[src/rtl/hub75_fb_arbiter.sv]
// Two-requester write arbiter for the HUB75 framebuffer back buffer, with frame-aligned buffer swap.
// Optional saturating activity counters are compiled in when HUB75_ARB_STATS_EN is defined.
module hub75_fb_arbiter #(
  parameter int unsigned ADDR_W    = 13,
  parameter int unsigned DATA_W    = 24,
  parameter int unsigned MAX_BURST = 16
) (
  input  logic              clk,
  input  logic              rst_n,
  input  logic              m0_req,
  input  logic [ADDR_W-1:0] m0_addr,
  input  logic [DATA_W-1:0] m0_wdata,
  input  logic [2:0]        m0_wmask,
  output logic              m0_ack,
  input  logic              m1_req,
  input  logic [ADDR_W-1:0] m1_addr,
  input  logic [DATA_W-1:0] m1_wdata,
  input  logic [2:0]        m1_wmask,
  input  logic              m1_last,
  output logic              m1_ack,
  input  logic              swap_req,
  input  logic              frame_end,
`ifdef HUB75_ARB_STATS_EN
  output logic [15:0]       stat_m0_beats,
  output logic [15:0]       stat_m1_beats,
  output logic [15:0]       stat_swaps,
`endif
  output logic              fb_wen,
  output logic [ADDR_W:0]   fb_addr,
  output logic [DATA_W-1:0] fb_wdata,
  output logic [2:0]        fb_wmask,
  output logic              front_sel,
  output logic              swap_pending
);

  typedef enum logic [1:0] {IDLE, GNT0, GNT1} state_e;

  localparam int unsigned CNT_W = $clog2(MAX_BURST + 1);

  state_e              state_q;
  logic                last_grant_q;
  logic [CNT_W-1:0]    cnt_q;
  logic [CNT_W-1:0]    cnt_d;
  logic                front_q;
  logic                pend_q;
  logic                fb_wen_q;
  logic [ADDR_W:0]     fb_addr_q;
  logic [DATA_W-1:0]   fb_wdata_q;
  logic [2:0]          fb_wmask_q;
  logic                swap_take;
  logic                burst_done;

  always_comb begin
    m0_ack     = (state_q == GNT0) & m0_req;
    m1_ack     = (state_q == GNT1) & m1_req;
    // A swap only lands when nothing is granted or in flight, so no burst can straddle buffers.
    swap_take  = frame_end & (pend_q | swap_req) & (state_q == IDLE) & ~fb_wen_q;
    cnt_d      = cnt_q + CNT_W'(1);
    burst_done = m1_last | (cnt_d == CNT_W'(MAX_BURST));
  end

  always_ff @(posedge clk or negedge rst_n) begin
    if (!rst_n) begin
      state_q      <= IDLE;
      last_grant_q <= 1'b1;
      cnt_q        <= '0;
      front_q      <= 1'b0;
      pend_q       <= 1'b0;
      fb_wen_q     <= 1'b0;
      fb_addr_q    <= '0;
      fb_wdata_q   <= '0;
      fb_wmask_q   <= '0;
    end else begin
      fb_wen_q <= m0_ack | m1_ack;
      if (m0_ack) begin
        fb_addr_q  <= {~front_q, m0_addr};
        fb_wdata_q <= m0_wdata;
        fb_wmask_q <= m0_wmask;
      end else if (m1_ack) begin
        fb_addr_q  <= {~front_q, m1_addr};
        fb_wdata_q <= m1_wdata;
        fb_wmask_q <= m1_wmask;
      end

      if (swap_take) begin
        front_q <= ~front_q;
        pend_q  <= 1'b0;
      end else if (swap_req) begin
        pend_q  <= 1'b1;
      end

      case (state_q)
        IDLE: begin
          cnt_q <= '0;
          if (!swap_take) begin
            if (m0_req && m1_req) state_q <= last_grant_q ? GNT0 : GNT1;
            else if (m0_req)      state_q <= GNT0;
            else if (m1_req)      state_q <= GNT1;
          end
        end
        GNT0: begin
          state_q <= IDLE;
          if (m0_req) last_grant_q <= 1'b0;
        end
        GNT1: begin
          if (!m1_req) begin
            state_q <= IDLE;
          end else begin
            cnt_q <= cnt_d;
            if (burst_done) begin
              state_q      <= IDLE;
              last_grant_q <= 1'b1;
            end
          end
        end
        default: state_q <= IDLE;
      endcase
    end
  end

  assign fb_wen       = fb_wen_q;
  assign fb_addr      = fb_addr_q;
  assign fb_wdata     = fb_wdata_q;
  assign fb_wmask     = fb_wmask_q;
  assign front_sel    = front_q;
  assign swap_pending = pend_q;

`ifdef HUB75_ARB_STATS_EN
  logic [15:0] st_m0_q, st_m1_q, st_sw_q;

  always_ff @(posedge clk or negedge rst_n) begin
    if (!rst_n) begin
      st_m0_q <= '0;
      st_m1_q <= '0;
      st_sw_q <= '0;
    end else begin
      if (m0_ack && st_m0_q != '1)    st_m0_q <= st_m0_q + 16'd1;
      if (m1_ack && st_m1_q != '1)    st_m1_q <= st_m1_q + 16'd1;
      if (swap_take && st_sw_q != '1) st_sw_q <= st_sw_q + 16'd1;
    end
  end

  assign stat_m0_beats = st_m0_q;
  assign stat_m1_beats = st_m1_q;
  assign stat_swaps    = st_sw_q;
`endif

endmodule
[config.mk]
export PLATFORM = asap7
export DESIGN_NAME = hub75_fb_arbiter
export DESIGN_NICKNAME = d
export VERILOG_FILES = /design/src/rtl/hub75_fb_arbiter.sv
export SDC_FILE = /design/constraint.sdc
export NUM_CORES = 1
export LEC_CHECK = 0
export BUFFER_PORTS_ARGS = -buffer_cell BUFx2_ASAP7_75t_R
export CORE_MARGIN = 0.5
export CORE_UTILIZATION = 50
export CORNER = WC
export CTS_BUF_LIST = BUFx2_ASAP7_75t_R BUFx4_ASAP7_75t_R BUFx8_ASAP7_75t_R
export DETAILED_ROUTE_END_ITERATION = 8
export PLACE_DENSITY = 0.9
export SLEW_MARGIN = 20
export SYNTH_ARGS = -nofsm -noshare
export SYNTH_HDL_FRONTEND = slang
export SYNTH_SLANG_ARGS = --single-unit
[constraint.sdc]
# times in ps, capacitances in fF
create_clock -name clk -period 453 [get_ports clk]
set_input_delay 45.3 -clock clk [delete_from_list [all_inputs] [get_ports clk]]
set_output_delay 45.3 -clock clk [all_outputs]
set_load 1 [all_outputs]
[asap7_excerpts/config.mk]
# Some lines of asap7/config.mk
# The design's config.mk overrides what is set with ?=.
export DONT_USE_CELLS          = *x1p*_ASAP7* *xp*_ASAP7*
export DONT_USE_CELLS          += SDF* ICG*
export IO_PLACER_H             ?= M4
export IO_PLACER_V             ?= M5
export MIN_ROUTING_LAYER       ?= M2
export MIN_CLK_ROUTING_LAYER   ?= M4
export MAX_ROUTING_LAYER       ?= M7
[asap7_excerpts/tech.lef]
# Some lines of asap7/lef/asap7_tech_1x_201209.lef
LAYER M2
  TYPE ROUTING ;
  DIRECTION HORIZONTAL ;
  WIDTH 0.018 ;
  PITCH 0.045 0.036 ;
END M2
LAYER M3
  TYPE ROUTING ;
  DIRECTION VERTICAL ;
  PITCH 0.036 ;
  WIDTH 0.018 ;
END M3
LAYER M4
  TYPE ROUTING ;
  DIRECTION HORIZONTAL ;
  PITCH 0.048 ;
  WIDTH 0.024 ;
END M4
LAYER M5
  TYPE ROUTING ;
  DIRECTION VERTICAL ;
  PITCH 0.048 ;
  WIDTH 0.024 ;
END M5
LAYER M6
  TYPE ROUTING ;
  DIRECTION HORIZONTAL ;
  PITCH 0.064 ;
  WIDTH 0.032 ;
END M6
LAYER M7
  TYPE ROUTING ;
  DIRECTION VERTICAL ;
  PITCH 0.064 ;
  WIDTH 0.032 ;
  TYPE ROUTING ;
  DIRECTION VERTICAL ;
END M7
# Some lines of asap7/lef/asap7sc7p5t_28_R_1x_220121a.lef
SITE asap7sc7p5t
  CLASS CORE ;
  SIZE 0.054 BY 0.270 ;
END asap7sc7p5t
[asap7_excerpts/setRC.tcl]
# Some lines of asap7/setRC.tcl
# Resistance in kohm and capacitance in fF, per um of wire. Final timing uses extracted values instead.
set_layer_rc -layer M2 -resistance 4.62311E-02 -capacitance 1.84542E-01
set_layer_rc -layer M3 -resistance 3.63251E-02 -capacitance 1.53955E-01
set_layer_rc -layer M4 -resistance 2.03083E-02 -capacitance 1.89434E-01
set_layer_rc -layer M5 -resistance 1.93005E-02 -capacitance 1.71593E-01
set_layer_rc -layer M6 -resistance 1.18619E-02 -capacitance 1.76146E-01
set_layer_rc -layer M7 -resistance 1.25311E-02 -capacitance 1.47030E-01
set_wire_rc -signal -resistance 3.23151E-02 -capacitance 1.73323E-01
set_wire_rc -clock -resistance 5.13971E-02 -capacitance 1.44549E-01
[asap7_excerpts/cells.lib]
/* An excerpt, not the whole library; the values are those that the flow read. Cells: for some kinds
   of gate, the type with the most instances after synthesis of run 1. It also covers part of the
   worst setup path after layout of run 1. Some of that path's arcs have their delay table, with
   only the index points near the path's slews and loads. The other tables are samples, cut to their
   first index points. Units and nominal conditions, the same in each file, are given once.
   Everything else is left out. */
/* asap7/lib/NLDM/asap7sc7p5t_AO_RVT_SS_nldm_211120.lib.gz */
library (asap7sc7p5t_AO_RVT_SS_nldm_211120) {
  delay_model : table_lookup;
  capacitive_load_unit (1,ff);
  leakage_power_unit : "1pW";
  time_unit : "1ps";
  voltage_unit : "1V";
  nom_temperature : 100;
  nom_voltage : 0.63;
  operating_conditions (PVT_0P63V_100C) {
    process : 1;
    temperature : 100;
    voltage : 0.63;
  }
  cell (AO21x1_ASAP7_75t_R) {
    area : 0.08748;
    leakage_power () {
      value : 1595.57;
    }
    pin (Y) {
      direction : output;
      function : "(A1 * A2) + (B)";
    }
    pin (A1) {
      direction : input;
      capacitance : 0.514506;
      rise_capacitance : 0.514506;
      fall_capacitance : 0.50706;
    }
    pin (A2) {
      direction : input;
      capacitance : 0.528252;
      rise_capacitance : 0.528014;
      fall_capacitance : 0.528252;
    }
    pin (B) {
      direction : input;
      capacitance : 0.529141;
      rise_capacitance : 0.525341;
      fall_capacitance : 0.529141;
    }
  }
}
/* asap7/lib/NLDM/asap7sc7p5t_INVBUF_RVT_SS_nldm_220122.lib.gz */
library (asap7sc7p5t_INVBUF_RVT_SS_nldm_211120) {
  lu_table_template (delay_template_7x7_x1) {
    variable_1 : input_net_transition;
    variable_2 : total_output_net_capacitance;
  }
  cell (BUFx3_ASAP7_75t_R) {
    area : 0.08748;
    leakage_power () {
      value : 2828.85;
    }
    pin (Y) {
      direction : output;
      function : "A";
      timing () {
        related_pin : "A";
        timing_sense : positive_unate;
        timing_type : combinational;
        cell_fall (delay_template_7x7_x1) {
          index_1 ("40, 80");
          index_2 ("2.88, 5.76, 11.52");
          values ( \
            "40.4033, 46.0787, 56.0753", \
            "51.3206, 57.2445, 67.4644" \
          );
        }
      }
    }
    pin (A) {
      direction : input;
      capacitance : 0.587707;
      rise_capacitance : 0.587656;
      fall_capacitance : 0.587707;
    }
  }
  cell (INVx1_ASAP7_75t_R) {
    area : 0.04374;
    leakage_power () {
      value : 707.158;
    }
    pin (Y) {
      direction : output;
      function : "!A";
      timing () {
        related_pin : "A";
        timing_sense : negative_unate;
        timing_type : combinational;
        cell_rise (delay_template_7x7_x1) {
          index_1 ("20, 40, 80");
          index_2 ("0.72, 1.44, 2.88");
          values ( \
            "15.21, 20.0288, 29.3156", \
            "20.1677, 26.8262, 36.9058", \
            "26.7299, 36.0015, 49.924" \
          );
        }
      }
    }
    pin (A) {
      direction : input;
      capacitance : 0.578766;
      rise_capacitance : 0.578766;
      fall_capacitance : 0.578112;
    }
  }
}
/* asap7/lib/NLDM/asap7sc7p5t_OA_RVT_SS_nldm_211120.lib.gz */
library (asap7sc7p5t_OA_RVT_SS_nldm_211120) {
  cell (OA21x2_ASAP7_75t_R) {
    area : 0.10206;
    leakage_power () {
      value : 2495.68;
    }
    pin (Y) {
      direction : output;
      function : "(A1 * B) + (A2 * B)";
    }
    pin (A1) {
      direction : input;
      capacitance : 0.513005;
      rise_capacitance : 0.508331;
      fall_capacitance : 0.513005;
    }
    pin (A2) {
      direction : input;
      capacitance : 0.542924;
      rise_capacitance : 0.542924;
      fall_capacitance : 0.542145;
    }
    pin (B) {
      direction : input;
      capacitance : 0.531608;
      rise_capacitance : 0.531608;
      fall_capacitance : 0.525547;
    }
  }
}
/* asap7/lib/NLDM/asap7sc7p5t_SEQ_RVT_SS_nldm_220123.lib */
library (asap7sc7p5t_SEQ_RVT_SS_nldm_220123) {
  lu_table_template (delay_template_7x7) {
    variable_1 : input_net_transition;
    variable_2 : total_output_net_capacitance;
  }
  power_lut_template (passive_power_template_7x1) {
    variable_1 : input_transition_time;
  }
  cell (DFFASRHQNx1_ASAP7_75t_R) {
    area : 0.37908;
    leakage_power () {
      value : 4004.39;
    }
    pin (QN) {
      direction : output;
      function : "IQN";
      timing () {
        related_pin : "CLK";
        timing_sense : non_unate;
        timing_type : rising_edge;
        cell_fall (delay_template_7x7) {
          index_1 ("40, 80");
          index_2 ("2.88, 5.76");
          values ( \
            "116.347, 136.878", \
            "127.4, 147.952" \
          );
        }
      }
    }
    pin (CLK) {
      direction : input;
      capacitance : 0.433982;
      rise_capacitance : 0.433982;
      fall_capacitance : 0.433396;
      internal_power () {
        when : "(!D * !RESETN * !SETN * !QN)";
        rise_power (passive_power_template_7x1) {
          index_1 ("5, 10");
          values ( \
            "0.212268, 0.210696" \
          );
        }
      }
    }
    pin (D) {
      direction : input;
      capacitance : 0.527811;
      rise_capacitance : 0.527811;
      fall_capacitance : 0.521693;
    }
    pin (RESETN) {
      direction : input;
      capacitance : 0.704025;
      rise_capacitance : 0.704025;
      fall_capacitance : 0.701066;
    }
    pin (SETN) {
      direction : input;
      capacitance : 1.02641;
      rise_capacitance : 1.02641;
      fall_capacitance : 1.0259;
    }
    ff (IQN,IQNN) {
      clear : "!SETN";
      clocked_on : "CLK";
      next_state : "!D";
      preset : "!RESETN";
    }
  }
}
/* asap7/lib/NLDM/asap7sc7p5t_SIMPLE_RVT_SS_nldm_211120.lib.gz */
library (asap7sc7p5t_SIMPLE_RVT_SS_nldm_211120) {
  lu_table_template (delay_template_7x7_x1) {
    variable_1 : input_net_transition;
    variable_2 : total_output_net_capacitance;
  }
  cell (OR3x1_ASAP7_75t_R) {
    area : 0.08748;
    pin (Y) {
      direction : output;
      function : "(A) + (B) + (C)";
      timing () {
        related_pin : "B";
        timing_sense : positive_unate;
        timing_type : combinational;
        cell_fall (delay_template_7x7_x1) {
          index_1 ("20, 40, 80, 160");
          index_2 ("2.88, 5.76");
          values ( \
            "60.1678, 75.676", \
            "64.4964, 80.0209", \
            "72.5394, 88.192", \
            "83.9435, 100.062" \
          );
        }
      }
    }
    pin (A) {
      direction : input;
      capacitance : 0.549179;
      rise_capacitance : 0.549179;
      fall_capacitance : 0.548439;
    }
    pin (B) {
      direction : input;
      capacitance : 0.510903;
      rise_capacitance : 0.504309;
      fall_capacitance : 0.510903;
    }
    pin (C) {
      direction : input;
      capacitance : 0.511424;
      rise_capacitance : 0.50249;
      fall_capacitance : 0.511424;
    }
  }
}
==> The excerpt's cells in the synthesized netlist of run 1 <==
{ "synth_cell_usage": {"columns": ["lib_cell", "n", "total_area_um2"], "rows": [
  ["INVx1", 57, 2.493],
  ["DFFASRHQNx1", 52, 19.712],
  ["OA21x2", 41, 4.184],
  ["AO21x1", 10, 0.875],
  ["BUFx3", 8, 0.700],
  ["OR3x1", 3, 0.262],
  ["other types (20)", 76, 9.900],
  ["total", 247, 38.127]
]} }

==> Slew, load and delay along the final worst setup path of run 1 <==
With extracted wires. A load is pins plus wire; the timer also models wire resistance, so a delay can differ from the table's value at that load.
{ "layout_path_start": {"path_kind": "reg-to-output", "launch_clock_arrival_ps": 85.5} }
{ "layout_arcs": {"columns": ["lib_cell", "arc", "edge_in_out", "input_wire_delay_ps", "in_slew_ps", "load_cap_fF", "arc_delay_ps"], "rows": [
  ["DFFASRHQNx1", "CLK to QN", "rise to fall", 0.0, 70.3, 3.04, 125.7],
  ["OR3x1", "B to Y", "fall to fall", 0.4, 62.2, 3.38, 71.5],
  ["BUFx3", "A to Y", "fall to fall", 0.3, 46.9, 11.36, 56.4],
  ["INVx1", "A to Y", "fall to rise", 2.6, 48.6, 0.57, 20.0],
  ["BUFx2", "A to Y", "rise to rise", 0.0, 22.9, 1.13, 29.7]
]} }
{ "layout_path_end": {"arrival_time_ps": 392.3, "required_ps": 407.7, "path_slack_ps": 15.4} }

==> flow_summary.ini, run 1 <==
[logic_synthesis]
yosysMostFrequentCell = INVx1
ys_top_cells_by_count = INVx1, DFFASRHQNx1, OA21x2
synth_cell_types = 26
syn_inst = 247
synth_seq_cells = 52
ys.flop_type = DFFASRHQNx1
synth.avg_cell_area_sq_um = 0.154
ys_top_cells_by_area = DFFASRHQNx1, OA22x2, OA21x2
async_flop_share = 1.00
yosysWarnings = 1
netlist_area_sq_um = 38.1
yosysSeqAreaShare = 0.517
synth_top_cell_area_share = 0.517
yosys.area.top_type = DFFASRHQNx1

[power]
power_mw = 0.466
power.internal_mw = 0.319
ir_drop_uv = 2940
pwr-share-clk = 0.107
p_seq_frac = 0.415
switching_share = 0.315
power_density_mw_per_mm2 = 8600
power.leakage_nw = 532
pwr-share-comb = 0.477
switchingPower_mw = 0.147

[worst_setup_path]
start_kind = register
crit_required_ps = 408
path_class = reg -> out
cp-end-kind = output port
r2r_start = state_q[0]
cp.arrival_ps = 392
critPathLaunch = state_q[0]
worstPathMaxFanout = 15

[run_status]
status = finished, final reports clean

[die]
die_area_sq_um = 94.7
ios = 133
fp-row-count = 32
die_y_um = 9.73
initial_utilization = 0.511
die_w_um = 9.73
coreArea_sq_um = 74.6

[route]
drt_iter0_markers = 73
wl_per_cell_um = 1.64
num_vias = 3304
firstDrtPassIters = 4
dr_wl_m4_um = 109
drc = 0
totalWireLength_um = 878
via_per_inst = 6.19
dr_wl_m3_um = 440
wl_m2_um = 291
antenna_left = 0

[global_routing]
grt_pass1_vias = 3121
overflow = 0
grt_pass1_wl_um = 1350
grt_max_degree = 29
grt_util_all_layers = 0.109

[clocking]
cts.root.buffer_cell = BUFx2
cts_tree = done
cts_buffers = 5
cts.reportedPaths.clkPinSlew_ps = 70
cts_buffer_depth = 2
worstSkewPairLatency_ps = 86
htree_num_levels = 2
cts.sink_count = 52

[timing]
final_hold_viol_count = 0
final.setup.tns_ps = 0
worst_pin_slew_ps = 150
finClkSkew_ps = 9.41
slew_viol_final = 0
period_minus_slack_ps = 438
relSlewSlack = 0.532
period_share = 0.966
setup_viol = 0
rsz0062_at_grt = no
max_freq_mhz = 2290

[cells_and_area]
final_nets = 556
drive_gt1_frac = 0.596
area_growth_pct = 42.2
n_antenna_cell = 0

[placement]
place.gp.congestion = 0.568
port_buffers = 132
place_hpwl_um = 645

[flow_run]
drv_cap = 0

[worst_hold_path]
timing.hold.worst.class = in -> reg
min-delay-start = m0_addr[9]
## sequential cells by signal (all words and copies together), names as in the netlist
name          count
fb_wdata         24
fb_addr          14
cnt_q             5
fb_wmask          3
state_q           2
fb_wen            1
front_sel         1
last_grant_q      1
swap_pending      1
## stage by stage
step | instances | setup WS [ps] | hold slack [ps] | instance area (sq um) | util
3_5_place_dp | 485 | 63.9 | 82.8 | 50.5 | 0.677
4_1_cts | 499 | 6.02 | 1.14 | 51.7 | 0.692
2_1_floorplan | 298 | 101 | 2.46 | 40.4 | -
6_report | 534 | 15.4 | 3.69 | 54.2 | 0.726
3_3_place_gp | 485 | 71.1 | 81.1 | 50.5 | 0.677
5_1_grt | 534 | 7.74 | -0.485 | 54.2 | 0.726
## cells in the final DEF (no fill, tap or decap)
cell type,Yosys,final
BUFx8,0,1
INVx1,57,57
OR3x1,3,3
OR2x2,3,3
BUFx2,2,181
OA21x2,41,41
NOR2x1,2,2
TIEHIx1,1,52
AND5x1,1,1
XNOR2x2,1,1
OA22x2,40,40
BUFx3,8,6
AO21x1,10,10
AND3x1,3,3
AOI211x1,1,1
DFFASRHQNx1,52,52
AO32x1,2,2
INVx2,2,2
NAND2x1,2,2
AOI21x1,1,1
NAND2x2,1,1
OA211x2,3,3
INVx4,0,1
OAI21x1,1,1
OR4x1,2,2
AO22x1,1,1
## worst max-delay path, stage by stage (launching register included)
cell and delay [ps]:
DFFASRHQNx1 126, OR3x1 72, BUFx3 56, INVx1 20
BUFx2 30
## power by group through the flow
stage	clock network, mW	registers (mW)	logic, mW
3_5_place_dp	0	0.199	0.214
4_1_cts	0.0502	0.194	0.217
2_1_floorplan	0	0.195	0.150
6_report	0.0500	0.194	0.223
3_3_place_gp	0	0.197	0.211
5_1_grt	0.0526	0.196	0.234
## final cells by class
| cell class | instances | area, sq um |
|---|---|---|
| Tie cell | 52 | 2.27 |
| Clock inverter | 1 | 0.0875 |
| Multi-Input combinational cell | 118 | 13.8 |
| Inverter | 59 | 2.61 |
| Timing Repair Buffer | 181 | 13.3 |
| Sequential cell | 52 | 19.7 |
| Tap cell | 64 | 1.87 |
| Clock buffer | 7 | 0.612 |
| Fill cell | 368 | 20.4 |
## routing by layer
metal,global-route usage,share of wire
M2,0.231,0.33
M3,0.224,0.50
M4,0.0452,0.12
M5,0.0338,0.041
M6,0,0
M7,0,0
## final timing paths
path / slack [ps] / endpoint / cells after the start
worst max-delay path: 15 / m0_ack / 4
worst max register to register: 32 / fb_addr[2] / 6
worst min-delay path: 4 / fb_addr[9] / 3
max in group asynchronous: 287 / cnt_q[1] / 4
worst min register to register: 103 / cnt_q[1] / 1
min in group asynchronous: 16 / fb_addr[12] / 3
## repair_timing
item	4_1_cts	5_1_grt
gates resized for setup	0	1
endpoints found under the setup margin	1	1
setup buffers	1	0
hold buffers	5	35
endpoints found under the hold margin	26	30
## cell families after synthesis
| kind of cell | after synthesis | synth area share |
|---|---|---|
| compound gates | 100 | 0.315 |
| buf+inv | 76 | 0.120 |
| flops | 52 | 0.517 |
| simple gates | 17 | 0.0421 |
| xor+xnor | 1 | 0.00421 |
| other cells | 1 | 0.00115 |
Power figures use the tool's default switching activity.
==> inputs of run 2 (changes only) <==
--- a/config.mk
+++ b/config.mk
@@ -7,11 +7,11 @@
 export LEC_CHECK = 0
 export BUFFER_PORTS_ARGS = -buffer_cell BUFx2_ASAP7_75t_R
 export CORE_MARGIN = 0.5
-export CORE_UTILIZATION = 50
+export CORE_UTILIZATION = 54
 export CORNER = WC
 export CTS_BUF_LIST = BUFx2_ASAP7_75t_R BUFx4_ASAP7_75t_R BUFx8_ASAP7_75t_R
 export DETAILED_ROUTE_END_ITERATION = 8
-export PLACE_DENSITY = 0.9
+export PLACE_DENSITY = 0.95
 export SLEW_MARGIN = 20
 export SYNTH_ARGS = -nofsm -noshare
 export SYNTH_HDL_FRONTEND = slang
==> constraint.sdc (replaced) <==
# times in ps, capacitances in fF
create_clock -name clk -period 538 [get_ports clk]
set_input_delay 53.8 -clock clk [delete_from_list [all_inputs] [get_ports clk]]
set_output_delay 53.8 -clock clk [all_outputs]
set_load 1 [all_outputs]
==> run 2 against run 1 <==
Clock skew down 0.71 ps. Non-clock buffer count down 41. Routed wire length down 9.2%. Die area down 6.7%. Sequential power down 15%. Sequential share of layout area up 2.4 points. Hold slack better by 0.45 ps. Combinational power down 19%. Utilization up 2.9 points.
==> flow_summary.ini, run 2 (synthesized netlist as in run 1, its figures left out) <==
[run_status]
status = finished, final reports clean

[global_routing]
grt_max_degree = 45
grt_pass1_vias = 2987
grt_pass1_wl_um = 1260
overflow = 0
grt_util_all_layers = 0.110

[timing]
slew_viol_final = 0
max_freq_mhz = 1940
finClkSkew_ps = 8.70
rsz0062_at_grt = no
final_hold_viol_count = 0
period_share = 0.958
relSlewSlack = 0.494
worst_pin_slew_ps = 162
setup_viol = 0
period_minus_slack_ps = 516
final.setup.tns_ps = 0

[cells_and_area]
drive_gt1_frac = 0.555
finalNonFillerCells = 487
n_antenna_cell = 0
largest_reg_flops = 24
layout_commonest_cell = BUFx2
area_growth_pct = 33.5
fillers = 325
final_nets = 515
final_cell_mix = BUFx2, INVx1, DFFASRHQNx1, TIEHIx1, OA21x2

[worst_setup_path]
crit_required_ps = 484
critical_path_buf_inv_count = 3
cpMaxStageDelayCell = DFFASRHQNx1
worstPathMaxFanout = 44
path_class = reg -> out
cp.arrival_ps = 462
start_kind = register
critical-path-top-delay-family = flip-flops
cp-end-kind = output port
slowest_delay_ps = 144
path_cells = NAND2x1 > OR2x2 > BUFx4f > INVx2 > BUFx2

[placement]
port_buffers = 132
place_hpwl_um = 619
place.gp.congestion = 0.583
dp_cells = 478

[power]
power_density_mw_per_mm2 = 7440
ir_drop_uv = 2130
power.leakage_nw = 487
power_mw = 0.379

[flow_run]
drv_cap = 0

[route]
firstDrtPassIters = 4
antenna_left = 0
num_vias = 3019
drc = 0
via_per_inst = 6.20
drt_iter0_markers = 106
totalWireLength_um = 797
wl_per_cell_um = 1.64

[clocking]
cts_buffer_depth = 2
worstSkewPairLatency_ps = 84
cts.reportedPaths.clkPinSlew_ps = 65
cts.root.buffer_cell = BUFx2
cts_buffers = 5
htree_num_levels = 2
cts.sink_count = 52
cts_tree = done

[worst_hold_path]
timing.hold.worst.class = in -> async

[die]
coreArea_sq_um = 67.4
initial_utilization = 0.566
die_w_um = 9.40
die_y_um = 9.40
die_area_sq_um = 88.4
fp-row-count = 30
ios = 133
-- run 2: final timing paths --
check                                to  slack, ps  cells past startpoint       start
max                              m1_ack         22                      5  state_q[0]
min                        fb_wdata[23]          4                      2       rst_n
max reg2reg                  fb_addr[6]        108                      5  state_q[0]
min reg2reg                    cnt_q[1]        100                      1    cnt_q[1]
max in group asynchronous   fb_wdata[9]        377                      3       rst_n
min in group clk           swap_pending         11                      4    swap_req
-- run 2: layout make-up --
class                      instances  area, sq um  share of cell area
inverter                          59         2.61              0.0513
clock inverter                     1       0.0729             0.00143
clock buffer                       5        0.365             0.00716
tap                               60         1.75              0.0344
timing repair buffer             140         10.3               0.203
sequential                        52         19.7               0.387
multi-input combinational        118         13.8               0.271
tie                               52         2.27              0.0447
-- run 2: timing repair --
| action | CTS | global route |
|---|---|---|
| hold buffers | 1 | 1 |
| setup buffers | 0 | 1 |
| hold endpoints to repair | 22 | 1 |
| endpoints found under the setup margin | 0 | 1 |
| gates resized for setup | 0 | 2 |
-- run 2: metrics by stage --
stage               setup WS, ps  instance area (sq um)  hold WS [ps]   util
finish                      22.3                   50.9          4.14  0.756
global route                3.01                   50.9          3.19  0.756
CTS                        0.461                   50.7         0.754  0.753
detailed placement           107                   50.2          88.9  0.745
global placement             116                   50.2          86.8  0.745
floorplan                    186                   40.4          11.0      -
-- run 2: routing by layer --
metal  track usage  vias to the layer above  wire length [um]
M4          0.0495                       58               126
M2           0.229                     1550               256
M7               0                        -                 0
M5          0.0384                        0                38
M1               -                     1133                 -
M3           0.224                      278               375
M6               0                        0                 0
-- run 2: power breakdown --
group	internal (mW)	switching, mW	leakage, nW
Clock	0.00821	0.0258	5.78
Sequential	0.149	0.0159	132
Combinational	0.101	0.0787	349
==> inputs of run 3 (changes only) <==
--- a/config.mk
+++ b/config.mk
@@ -5,9 +5,10 @@
 export SDC_FILE = /design/constraint.sdc
 export NUM_CORES = 1
 export LEC_CHECK = 0
+export ABC_AREA = 1
 export BUFFER_PORTS_ARGS = -buffer_cell BUFx2_ASAP7_75t_R
 export CORE_MARGIN = 0.5
-export CORE_UTILIZATION = 54
+export CORE_UTILIZATION = 57
 export CORNER = WC
 export CTS_BUF_LIST = BUFx2_ASAP7_75t_R BUFx4_ASAP7_75t_R BUFx8_ASAP7_75t_R
 export DETAILED_ROUTE_END_ITERATION = 8
==> run 3 against run 2 <==
Synthesized area up 26%. Routed wire length up 21%. Sequential share of layout area down 7.4 points. Cell count up 26%. Combinational power up 25%. Die area up 17%. Setup slack better by 55 ps. Sequential cell count unchanged. Clock skew up 0.31 ps. Clock-buffer cell count up 3. Critical endpoint is now fb_wdata[9]. Highest routed layer unchanged.
==> flow_summary.ini, run 3 <==
[run_status]
status = finished, final reports clean

[logic_synthesis]
synth_fa_ha_area_frac = 0
synth_comb_area_leader = compound AO/OA/AOI/OAI gates
yosysWarnings = 1
netlist_area_sq_um = 48.0
yosys.area.top_type = DFFASRHQNx1
synth_top_cell_area_share = 0.411
synthSimpleGateAreaFrac = 0.167
ys_top_cells_by_area = DFFASRHQNx1, OAI22x1, AND2x4
syn_inst = 326
synth_compound_area_frac = 0.260
synthXorXnorAreaFrac = 0.00668
async_flop_share = 1.00
yosysMostFrequentCell = INVx1
synth.avg_cell_area_sq_um = 0.147
synth_cell_types = 25
ys.flop_type = DFFASRHQNx1
yosysSeqAreaShare = 0.411
ys_top_cells_by_count = INVx1, DFFASRHQNx1, OAI22x1
synth_seq_cells = 52

[route]
num_vias = 3630
wl_m2_um = 302
drc = 0
via_per_inst = 5.92
firstDrtPassIters = 2
wl_per_cell_um = 1.57
dr_wl_m4_um = 112
totalWireLength_um = 962
drt_iter0_markers = 65
dr_wl_m3_um = 507
antenna_left = 0

[worst_setup_path]
path_cells = INVx2 > AND3x4 > NOR2x2 > INVx3 > BUFx5 > OAI22x1
regToRegSetupSlack_ps = 78
start_kind = register
r2r-end = fb_wdata[9]
worstPathMaxFanout = 41
slowest_delay_ps = 131
reg2regPathDepth = 6
cpMaxStageDelayCell = DFFASRHQNx1
r2r_start = state_q[1]
path_class = reg -> reg
cp-end-kind = register
cp.arrival_ps = 536
crit_required_ps = 614

[timing]
worst_pin_slew_ps = 194
period_share = 0.855
rsz0062_at_grt = no
relSlewSlack = 0.395
finClkSkew_ps = 9.01
max_freq_mhz = 2170
final.setup.tns_ps = 0
final_hold_viol_count = 0
slew_viol_final = 0
worst_slack_ps = 77.8
holdWs_ps = 4.81
setup_viol = 0
period_minus_slack_ps = 460

[clocking]
cts_setup_buffers = 0
cts.root.buffer_cell = BUFx2
cts.reportedPaths.clkPinSlew_ps = 65
cts.sink_count = 52
post_cts_resized = 0
cts_tree = done
worstSkewPairLatency_ps = 84
cts_hold_buf = 43
cts_buffer_depth = 2
htree_num_levels = 2
cts_buffers = 5

[power]
power.leakage_nw = 678
ir_drop_uv = 2570
power_mw = 0.454
power_density_mw_per_mm2 = 7220

[cells_and_area]
final_nets = 633
n_antenna_cell = 0
finalNonFillerCells = 613
fin_area_sq_um = 62.9
largest_reg_flops = 24
fin_util = 0.773
layout_commonest_cell = BUFx2
drive_gt1_frac = 0.442
final_cell_mix = BUFx2, INVx1, DFFASRHQNx1, TIEHIx1, OAI22x1
area_growth_pct = 30.9

[placement]
place_area_sq_um = 59.0
place_hpwl_um = 731
dpl_worst_slack_ps = 96.2
port_buffers = 132
place.gp.congestion = 0.546
dp_cells = 562

[global_routing]
grt_util_all_layers = 0.118
grt_max_degree = 46
grt_pass1_vias = 3576
grt_pass1_wl_um = 1550
overflow = 0

[worst_hold_path]
min_to = state_q[1]
timing.hold.worst.class = in -> reg
min_delay_path_depth = 4
min-delay-start = frame_end

[die]
die_w_um = 10.2
initial_utilization = 0.590
die_y_um = 10.2
ios = 133
fp-row-count = 33
coreArea_sq_um = 81.3
die_area_sq_um = 104

[flow_run]
drv_cap = 0
[run 3: cell count changes in the layout (fill, tap and decap cells not counted), sizes merged, moves of 3 or more]
cell   delta
AOI21    +40
OA22     -39
AND2     +41
BUF      +43
AO21      -6
OAI22    +44
NOR2      +8
OA211     -3
OAI21     +4
INV      +34
OA21     -39
[run 3: power breakdown]
| group | total [mW] | switching [mW] | internal, mW |
|---|---|---|---|
| clock network | 0.0410 | 0.0258 | 0.0152 |
| logic | 0.225 | 0.114 | 0.111 |
| registers | 0.187 | 0.0363 | 0.151 |
[run 3: kinds of logic (layout without fill, tap and decap cells)]
| kind of cell | after synthesis | count (layout) |
|---|---|---|
| xor gates and xnor gates | 2 | 2 |
| buffers and inverters | 112 | 282 |
| AOI/OAI and AO/OA | 97 | 97 |
| and+or+nand+nor | 62 | 62 |
| DFF | 52 | 52 |
| other | 1 | 52 |
[run 3: cell type report]
cell class                      instances  area [sq um]
Clock buffer                            8         0.685
Multi-Input combinational cell        161          20.8
Sequential cell                        52          19.7
Fill cell                             372          18.4
Tie cell                               52          2.27
Timing Repair Buffer                  180          13.3
Inverter                               94          4.18
Tap cell                               66          1.92
[run 3: metal layers]
| layer | vias up | global-route usage | share of wire |
|---|---|---|---|
| M1 | 1399 | - | - |
| M5 | 0 | 0.0285 | 0.040 |
| M7 | - | 0 | 0 |
| M4 | 66 | 0.0351 | 0.12 |
| M2 | 1885 | 0.244 | 0.31 |
| M3 | 280 | 0.266 | 0.53 |
| M6 | 0 | 0 | 0 |
[run 3: worst max-delay path: cells and delay by family (launching register included)]
kind | cells | cell delay (ps)
AND/OR/NAND/NOR | 2 | 132
AO/OA/AOI/OAI | 1 | 43
flip-flops | 1 | 131
buffers and inverters | 3 | 128
[run 3: how the worst max path moves through the flow]
| stage | depth (start not counted) | from | slack, ps | end |
|---|---|---|---|---|
| after global routing | 6 | state_q[1] | 68 | fb_addr[1] |
| after detailed placement | 6 | state_q[1] | 96 | fb_wmask[1] |
| after CTS | 6 | state_q[1] | 85 | fb_wdata[17] |
| after floorplan | 6 | state_q[0] | 208 | fb_addr[0] |
| final | 6 | state_q[1] | 78 | fb_wdata[9] |
| after global placement | 6 | state_q[1] | 107 | fb_wdata[3] |
